File: src/rtl/axi_stream_sync_fifo.sv
// Purpose: single-clock AXI-Stream FIFO with registered, rule-compliant master handshakes and occupancy/packet counts.
// Latency: one cycle; a beat pushed into an empty FIFO at edge N shows m_axis_tvalid in cycle N+1.
// Backpressure: s_axis_tready is registered (level != depth); when full, a pop does not free a slot until the next cycle.
module axi_stream_sync_fifo #(
   parameter int byte_width = 4,
   parameter int id_width   = 1,
   parameter int dest_width = 1,
   parameter int user_width = 1,
   parameter int depth      = 16
) (
   input  logic                            clk,
   input  logic                            resetn,
   input  logic                            s_axis_tvalid,
   output logic                            s_axis_tready,
   input  logic [8*byte_width-1:0]         s_axis_tdata,
   input  logic [byte_width-1:0]           s_axis_tstrb,
   input  logic [byte_width-1:0]           s_axis_tkeep,
   input  logic                            s_axis_tlast,
   input  logic [id_width-1:0]             s_axis_tid,
   input  logic [dest_width-1:0]           s_axis_tdest,
   input  logic [user_width-1:0]           s_axis_tuser,
   output logic                            m_axis_tvalid,
   input  logic                            m_axis_tready,
   output logic [8*byte_width-1:0]         m_axis_tdata,
   output logic [byte_width-1:0]           m_axis_tstrb,
   output logic [byte_width-1:0]           m_axis_tkeep,
   output logic                            m_axis_tlast,
   output logic [id_width-1:0]             m_axis_tid,
   output logic [dest_width-1:0]           m_axis_tdest,
   output logic [user_width-1:0]           m_axis_tuser,
   output logic [$clog2(depth+1)-1:0]      level,
   output logic [$clog2(depth+1)-1:0]      pkt_count
);

   localparam int AW = $clog2(depth);
   localparam int LW = $clog2(depth+1);
   localparam int WW = 8*byte_width + 2*byte_width + 1 + id_width + dest_width + user_width;
   localparam logic [LW-1:0] FULL_LVL = LW'(depth);
   localparam logic [LW-1:0] ONE_LVL  = LW'(1);
   localparam logic [AW-1:0] ONE_PTR  = AW'(1);

   // Whole beat stored as one word so every sideband field travels with its data.
   logic [WW-1:0] mem [depth];
   logic [WW-1:0] wr_word;
   logic [WW-1:0] rd_word;
   logic [AW-1:0] wptr;
   logic [AW-1:0] rptr;
   logic [LW-1:0] level_nxt;
   logic [LW-1:0] pkt_nxt;
   logic          push;
   logic          pop;
   logic          push_last;
   logic          pop_last;

   assign push      = s_axis_tvalid & s_axis_tready;
   assign pop       = m_axis_tvalid & m_axis_tready;
   assign push_last = push & s_axis_tlast;
   assign pop_last  = pop & m_axis_tlast;

   assign wr_word = {s_axis_tlast, s_axis_tuser, s_axis_tdest, s_axis_tid,
                     s_axis_tkeep, s_axis_tstrb, s_axis_tdata};
   // Head entry is read straight from storage; rptr and the head slot only change on a pop,
   // and a push can never land on the head slot while it is valid, so a stalled payload stays put.
   assign rd_word = mem[rptr];
   assign {m_axis_tlast, m_axis_tuser, m_axis_tdest, m_axis_tid,
           m_axis_tkeep, m_axis_tstrb, m_axis_tdata} = rd_word;

   // Storage write; contents are deliberately not reset.
   always_ff @(posedge clk) begin
      if (push) begin
         mem[wptr] <= wr_word;
      end
   end

   // Next occupancy and packet count; simultaneous increment and decrement cancel.
   always_comb begin
      level_nxt = level;
      pkt_nxt   = pkt_count;
      if (push && !pop) begin
         level_nxt = level + ONE_LVL;
      end else if (!push && pop) begin
         level_nxt = level - ONE_LVL;
      end
      if (push_last && !pop_last) begin
         pkt_nxt = pkt_count + ONE_LVL;
      end else if (!push_last && pop_last) begin
         pkt_nxt = pkt_count - ONE_LVL;
      end
   end

   // Pointers, counts and both handshake flags; full/empty come from the next level.
   always_ff @(posedge clk or negedge resetn) begin
      if (!resetn) begin
         wptr          <= '0;
         rptr          <= '0;
         level         <= '0;
         pkt_count     <= '0;
         s_axis_tready <= 1'b0;
         m_axis_tvalid <= 1'b0;
      end else begin
         if (push) begin
            wptr <= wptr + ONE_PTR;
         end
         if (pop) begin
            rptr <= rptr + ONE_PTR;
         end
         level         <= level_nxt;
         pkt_count     <= pkt_nxt;
         s_axis_tready <= (level_nxt != FULL_LVL);
         m_axis_tvalid <= (level_nxt != '0);
      end
   end

endmodule

File: config.mk
export PLATFORM = asap7
export DESIGN_NAME = axi_stream_sync_fifo
export DESIGN_NICKNAME = d
export VERILOG_FILES = /design/src/rtl/axi_stream_sync_fifo.sv
export SDC_FILE = /design/constraint.sdc
export NUM_CORES = 1
export LEC_CHECK = 0
export ABC_AREA = 0
export BUFFER_PORTS_ARGS = -buffer_cell BUFx2_ASAP7_75t_R
export CAP_MARGIN = 20
export CELL_PAD_IN_SITES_DETAIL_PLACEMENT = 1
export CELL_PAD_IN_SITES_GLOBAL_PLACEMENT = 1
export CORE_MARGIN = 3
export CORE_UTILIZATION = 40
export CORNER = BC
export DETAILED_ROUTE_END_ITERATION = 8
export GPL_TIMING_DRIVEN = 0
export PLACE_DENSITY_LB_ADDON = 0.1
export REMOVE_ABC_BUFFERS = 1
export SYNTH_ARGS = -nofsm -noshare
export SYNTH_HDL_FRONTEND = slang
export SYNTH_SLANG_ARGS = --single-unit
File: constraint.sdc
# times in ps, capacitances in fF
create_clock -name clk -period 450 [get_ports clk]
set_clock_uncertainty 10 [all_clocks]
set_input_delay 45 -clock clk [delete_from_list [all_inputs] [get_ports clk]]
set_output_delay 45 -clock clk [all_outputs]
set_load 5 [all_outputs]
Word level (Yosys, flattened, before mapping):

Memory sizes are Yosys's and may differ from the RTL's.
Cells that the tools add are included.

* register bits: 20
* memory bits (writable): 704
* bits of input ports: 48
* output and inout bits: 56
* word-level logic and storage cells: 34
* memories kept: 1

Memories
* mem: depth 16, width 44, rd ports 1, clocked after Yosys merged registers in 0, wr ports 1, line 43 `logic [WW-1:0] mem [depth];`

* add/sub/neg operators: 6
* equality and inequality tests: 1
* multiplexer cells: 6
* bitwise operators: 4
* reductions and logical operators: 10

Operator list (number)
* 5-bit two-way mux: 4
* 5-bit by 1-bit adder with 5-bit output, second input constant: 2
* 5-bit by 1-bit subtractor with 5-bit output, second input constant: 2
* 4-bit by 1-bit adder with 4-bit output, second input constant: 2
* 5-bit inequality test, second input constant: 1
* 5-bit nonzero test: 1
* 1-bit AND: 4
* 1-bit logical AND: 4
* 1-bit zero test: 4
* 1-bit two-way mux: 2
* 2-bit nonzero test: 1

Depth between registers and ports, before layout:

Gate-level depths: netlist of the first run.

* word-level depth: 6
* depth in mapped cells: 14
* depth with buffers taken out: 11

Worst setup path before layout of the first run:

OpenSTA, ideal clock, no wires.

* path type: reg2reg
* start point: register rptr[1]
* end point: register pkt_count[2]
* setup time: 14.8 ps
* arrival: 322.5 ps
* required time: 425.2 ps
* slack: 102.7 ps
* stages on the path, launching flop included: 12
* buffers on the path: 1
* period minus slack after synthesis: 347.3 ps
* cells stage by stage: DFFASRHQNx1 INVx1 AND2x2 AO33x2 OA211x2 BUFx6f OR3x2 FAx1 FAx1 NOR2x1 OAI22x1 AND3x2

* cells in the longest elaborated chain, start to end: 5
* elaborated cells between the ends (all ways): 7
* classes of those cells: mux (1); bitwise (1); reduce/logical (4); memory (1)

RTL lines
* start, declared: line 47 `logic [AW-1:0] rptr;`
* start signal, assigned: line 105 `rptr <= rptr + ONE_PTR;`
* memory 16 x 44 bit
* 1-bit AND: line 58 `assign pop_last = pop & m_axis_tlast;`
* 1-bit zero test: line 84 `if (push_last && !pop_last) begin`
* 1-bit logical AND: line 84
* 5-bit two-way mux: line 84
* named net pkt_nxt[2]: line 49 `logic [LW-1:0] pkt_nxt;`
* end signal, assigned: line 108 `pkt_count <= pkt_nxt;`
* end, declared: line 32 `output logic [$clog2(depth+1)-1:0] pkt_count`

The timed path passes the listed nets, and every way through them passes these cells.
A chain may end at the register's enable or synchronous reset.

Worst setup path in the final report of the first run:

* start point: register rptr[0]
* end point: register pkt_count[2]

The elaborated chain is that of the path after synthesis.

==> reports/metrics.yaml, run 1 <==
setup_path:
  critPathLaunchType: "register"
  path_cells: "BUFx12, BUFx10, BUFx12f, CKINVDCx20, NAND2x1, AO33x2, OA211x2, OR3x2, FAx1, FAx1, BUFx3, NOR2x1, OAI22x1, AND3x2"
  path_common_cell: "FAx1"
  crit_path_end_kind: "register"
  path_class: "register to register"
  slowest_stage: "DFFASRHQNx1"
  rr_endpoint: "pkt_count[2]"
  worstPathMaxFanout: 107
  rr_worst_depth: 14
  required_ps: 504
  ff2ff_setup_slack_ps: 14
  slowest_delay_ps: 46
  reg2reg_from: "rptr[0]"
  cp.arrival_ps: 490
routing:
  wl_per_cell_um: 2.90
  remaining_drc_errors: 0
  dr_total_vias: 33700
  wl_mm: 12.5
  dr.pass1.iters: 4
  viasPerCell: 7.82
  detailedRoute.firstIterationViolations: 656
  ant_nets: 0
global_route:
  grt_use_m4: 0.0117
  track_usage: 0.0873
  grt_pass1_vias: 32800
  m2_usage: 0.194
  grt_busiest_layer: "M3"
  use_m3: 0.199
  grt_max_degree: 108
  grt_pass1_wl_mm: 18.6
  overflow: 0
synthesis:
  yosysSeqAreaShare: 0.436
  yosys.area.top_type: "DFFHQNx1"
  yosysMostFrequentCell: "AO21x1"
  yosysUniqueCellTypes: 36
  syn_area_um2: 488
  synthArstFlopShare: 0.0276
  ys_top_cells_by_count: "AO21x1 (880), DFFHQNx1 (704), NOR2x1 (626)"
  synth_top_area_frac: 0.420
  ys.flop_type: "DFFHQNx1"
  yosysWarnings: 1
  syn_area_per_cell_um2: 0.125
  syn_inst: 3897
  synth-seq-cells: 724
  synth_area_leaders: "DFFHQNx1 (42%), AO21x1 (16%), NOR2x1 (11%)"
final_layout:
  insertedDiodeCount: 0
  final_area_um2: 534
  final_cells: 4311
  drive_above_1_share: 0.252
  fin_nets: 4010
  n_fill_cell: 7328
  final_util: 0.443
  area_delta_synth_final_pct: 9.35
pwr:
  power_density_nw_per_um2: 28700
  ir_drop_mv: 8.08
  totalPowerFinal_mw: 15.3
  power.leakage_nw: 333
flow_run:
  maxCapViolations: 0
timing:
  tightest_slew_ps: 153
  fin_crit_sh: 0.968
  max-slew-margin-rel: 0.520
  fin_crit_ps: 436
  setup_violations: 0
  maxSlewViolCount: 0
  hold_viol_final: 0
  fmax_mhz: 2300
clocking:
  cts_root_buf: "BUFx8"
  htreeDepth: 2
  insertion_delay_ps: 77
  cts_buffers: 41
  cts_tree: "built"
  clk_pin_slew_ps: 15
  cts.sinks: 724
  cts_buffer_depth: 3
die:
  dieArea_um2: 1680
  io_pins: 104
  fp-row-count: 128
  die_w_um: 40.9
  initial_utilization: 0.405
  die_h_um: 40.9
  fp.coreArea_um2: 1210
placed_design:
  place_hpwl_mm: 7.41
  place_area_um2: 505
  dp_cells: 4078
  portBuffers: 103
  place_congestion: 0.533
min_path:
  hp-start: "s_axis_tdata[16]"
  min_path_type: "primary input to register"
  hold_end: "mem[15][16]"
  min_delay_path_depth: 5
status:
  outcome: "finished clean"
metal layers:
metal  up-vias  routed length [um]
M1       12900                   -
M2       19400                5020
M7           -                   0
M4         155                 661
M3        1183                6600
M5           0                 219
M6           0                   0
worst max-delay path by stage:
stage / startpoint / endpoint / slack (ps) / cells past startpoint
finish: rptr[0] / pkt_count[2] / 14 / 14
global route: rptr[0] / pkt_count[2] / -0.5 / 14
CTS: rptr[0] / pkt_count[2] / 0.1 / 13
detailed placement: rptr[0] / pkt_count[2] / -59 / 13
global placement: rptr[0] / pkt_count[2] / -2256 / 10
floorplan: rptr[0] / pkt_count[2] / -1604 / 10
stage by stage:
stage	setup slack (ps)	TNS, ps	hold slack (ps)
floorplan	-1604	-78900	18.1
global placement	-2256	-136800	26.2
detailed placement	-59.3	-170	27.8
CTS	0.118	0	0.0539
global route	-0.490	-0.490	2.61
finish	14.4	0	8.39
cell type report:
class | instances | area (um^2) | area share
multi-input combinational | 2554 | 238 | 0.445
tie | 20 | 0.875 | 0.00164
tap | 321 | 9.36 | 0.0175
inverter | 268 | 12.4 | 0.0233
sequential | 724 | 213 | 0.399
clock inverter | 7 | 0.904 | 0.00169
clock buffer | 66 | 16.4 | 0.0308
timing repair buffer | 351 | 43.2 | 0.0810
power by group:
group          switching [mW]  internal (mW)  leakage, nW
combinational            3.53           4.11          206
sequential              0.965           4.82          110
clock                   0.887           1.02         16.6
cell usage in the layout, fill, tap and decap left out, types with 73 or more instances in the layout:
cell type / instances
OA211x2: 263
AO21x1: 880
NOR2x1: 626
BUFx16f: 73
NAND2x1: 271
DFFHQNx1: 704
AND2x2: 161
BUFx2: 256
OAI21x1: 78
INVx1: 262
worst max-delay path, delay by kind of cell, from the launching register on:
family	cells	cell delay, ps
buffers and inverters	5	107
AOI/OAI and AO/OA	3	76
adders and majority gates	2	71
and+or+nand+nor	4	73
DFF	1	46
timing repair:
item	in CTS	in global routing
hold buffers	144	0
endpoints found under the hold margin	728	0
gates resized for setup	11	9
setup buffers	5	13
cloned	0	1
pin swaps	0	11
endpoints found under the setup margin	42	14
flip-flops by register name (all words and copies together), names as in the netlist:
register       cells
pkt_count          5
wptr               4
level              5
mem              704
rptr               4
m_axis_tvalid      1
s_axis_tready      1
kinds of logic (layout without fill, tap and decap cells):
group / count (synthesis) / after routing / synth area share
other: 1 / 20 / 0.0000896
AOI/OAI and AO/OA: 1303 / 1303 / 0.257
DFF: 724 / 724 / 0.436
xor gates and xnor gates: 13 / 13 / 0.00427
buffers and inverters: 618 / 692 / 0.0793
adders and majority gates: 2 / 2 / 0.000836
and+or+nand+nor: 1236 / 1236 / 0.222
No activity file was read; power rests on OpenSTA's default activity.
==> run 2, diff against run 1 <==
CORE_UTILIZATION = 50   (was 40)
PLACE_DENSITY = 0.92   (was unset)
PLACE_DENSITY_LB_ADDON = unset   (was 0.1)
==> run 2 against run 1 <==
Compared with the run above: the flow now finishes with violations (negative setup slack); total power is 1.4% higher; via count is 3.0% higher; sequential share of layout area hardly changed; final area hardly changed; core utilization is 11 points higher; worst hold slack worse by 4.1 ps; register-to-register slack worse by 23 ps; critical path type unchanged; largest cell class unchanged; highest routed layer unchanged.
==> reports/metrics.yaml, run 2 (synthesized netlist as in run 1, its figures left out) <==
global_route:
  grt_pass1_wl_mm: 18.4  # -1.1%
  grt_use_m4: 0.0138  # +0.00204
  use_m3: 0.237  # +0.0380
  grt_pass1_vias: 32400  # -1.2%
  m2_usage: 0.218  # +0.0246
  track_usage: 0.102  # +0.0147
  grt_busiest_layer: "M3"
  overflow: 0  # unchanged
  grt_max_degree: 108  # unchanged
routing:
  dr.pass1.iters: 4  # unchanged
  viasPerCell: 8.15  # +4.1%
  dr_total_vias: 34700  # +3.0%
  wl_per_cell_um: 2.95  # +1.8%
  remaining_drc_errors: 0  # unchanged
  ant_nets: 0  # unchanged
  detailedRoute.firstIterationViolations: 780  # +19%
  wl_mm: 12.6  # +0.66%
placed_design:
  place_area_um2: 506  # +0.18%
  place_hpwl_mm: 7.29  # -1.6%
  place_congestion: 0.535  # +0.36%
  portBuffers: 103  # unchanged
  dp_cells: 4055  # -0.56%
final_layout:
  multi_input_area_um2: 237  # -0.31%
  insertedDiodeCount: 0  # unchanged
  area_delta_synth_final_pct: 9.41  # about the same
  mostFrequentLayoutCells: "AO21x1 (880), DFFHQNx1 (704), NOR2x1 (626), NAND2x1 (271), OA211x2 (263)"
  n_fill_cell: 6356  # -13%
  final_area_um2: 534  # about the same
  final_cells: 4264  # -1.1%
  final_common_cell: "AO21x1"
  fin_nets: 4000  # -0.25%
  regMostFlops: "mem"
  biggestRegsByFlops: "mem: 704 flops, level: 5 flops, pkt_count: 5 flops"
  drive_above_1_share: 0.248  # -0.00326
  largest_register_ffs: 704  # unchanged
  regArea_um2: 213  # unchanged
status:
  violations: "negative setup slack"
  outcome: "finished with violations"
pwr:
  ir_drop_mv: 8.47  # +4.8%
  power.leakage_nw: 337  # +1.3%
  power_density_nw_per_um2: 29100  # +1.3%
timing:
  hold_viol_final: 0  # unchanged
  holdWs_ps: 4.28  # -4.11 ps
  worst_slack_ps: -8.18  # -22.6 ps
  maxSlewViolCount: 0  # unchanged
  tightest_slew_ps: 154  # +0.892 ps
  fmax_mhz: 2180  # -4.9%
  setup_violations: 1  # +1
  fin_crit_ps: 458  # +22.6 ps
  fin_crit_sh: 1.02  # +0.0502
  max-slew-margin-rel: 0.518  # -0.00279
die:
  initial_utilization: 0.508  # +0.103
  dieArea_um2: 1390  # -17%
  die_w_um: 37.3  # -9.0%
  io_pins: 104  # unchanged
  fp-row-count: 114  # -11%
  die_h_um: 37.3  # -9.0%
  fp.coreArea_um2: 961  # -20%
setup_path:
  path_class: "register to register"
  worstPathMaxFanout: 63  # -41%
  critPathLaunchType: "register"
  cp.arrival_ps: 509  # +20 ps
  required_ps: 501  # -3 ps
  crit_path_end_kind: "register"
clocking:
  insertion_delay_ps: 76  # about the same
  cts.sinks: 724  # unchanged
  cts_root_buf: "BUFx8"
  cts_tree: "built"
  cts_buffers: 38  # -7.3%
  clk_pin_slew_ps: 19  # +3 ps
  cts_buffer_depth: 3  # unchanged
  htreeDepth: 2  # unchanged
min_path:
  min_path_type: "primary input to register"
flow_run:
  maxCapViolations: 0  # unchanged
## run 2: cell count changes in the layout (fill, tap and decap cells not counted), moves of 4 or more
cell     previous run  this run
BUFx3              18        28
BUFx6f              1         7
BUFx2             256       215
BUFx10              7        11
BUFx12f            33        38
AND3x2              3         7
AND3x4              6         1
## run 2: through the flow
step	worst slack, ps	setup TNS, ps	total power, mW	utilization
final	-8.18	-8.18	15.5	0.556
after global placement	-2147	-121532	12.5	0.498
after global routing	-10.3	-45.7	15.9	0.556
after floorplan	-1604	-78900	12.2	-
after detailed placement	-86.5	-276	13.4	0.526
after CTS	-2.04	-2.77	15.4	0.554
## run 2: path summary, 6_finish.rpt
| kind | startpoint | end | slack (ps) | cells past startpoint |
|---|---|---|---|---|
| max in group asynchronous | resetn | pkt_count[2] | 394 | 5 |
| worst min-delay path | s_axis_tdata[11] | mem[8][11] | 4 | 3 |
| worst max-delay path | rptr[2] | pkt_count[2] | -8 | 13 |
| worst max register to register | rptr[2] | pkt_count[2] | -8 | 13 |
| worst min register to register | mem[15][43] | mem[15][43] | 27 | 1 |
| min in group asynchronous | resetn | level[3] | 17 | 5 |
## run 2: routing by layer
layer | vias to the layer above | wire length [um]
M1 | 12900 | -
M4 | 230 | 1200
M3 | 2028 | 6700
M5 | 0 | 325
M2 | 19600 | 4360
M6 | 0 | 0
M7 | - | 0
## run 2: timing repair
| item | 4_1_cts | 5_1_grt |
|---|---|---|
| endpoints found under the setup margin | 48 | 23 |
| hold buffers | 112 | 1 |
| gates resized for setup | 11 | 19 |
| setup buffers | 5 | 22 |
| pin swaps | 1 | 4 |
| gates cloned | 0 | 2 |
| hold endpoints to repair | 667 | 5 |
## run 2: layout make-up
cell class,instances,area share
clock buffers,60,0.0311
clock inverters,8,0.00166
inverters,268,0.0234
multi-input cells,2554,0.444
flip-flops and latches,724,0.398
well taps,286,0.0156
tie cells,20,0.00164
repair buffers,343,0.0842
repair inverters,1,0.000218
## run 2: power by group
| group | internal (mW) | total, mW | switching [mW] |
|---|---|---|---|
| logic | 4.12 | 7.77 | 3.65 |
| clock network | 1.05 | 1.94 | 0.892 |
| registers | 4.82 | 5.83 | 1.01 |
| total | 9.99 | 15.5 | 5.56 |
## run 2: worst max-delay path, cell delays in order (launching register included)
cell and delay (ps):
DFFASRHQNx1 54, BUFx12f 19, INVx8 22, BUFx16f 28
AND2x2 29, AO33x2 32, OA211x2 31, OR3x2 32
FAx1 34, FAx1 54, BUFx3 20, NOR2x1 10
OAI22x1 13, AND3x2 21
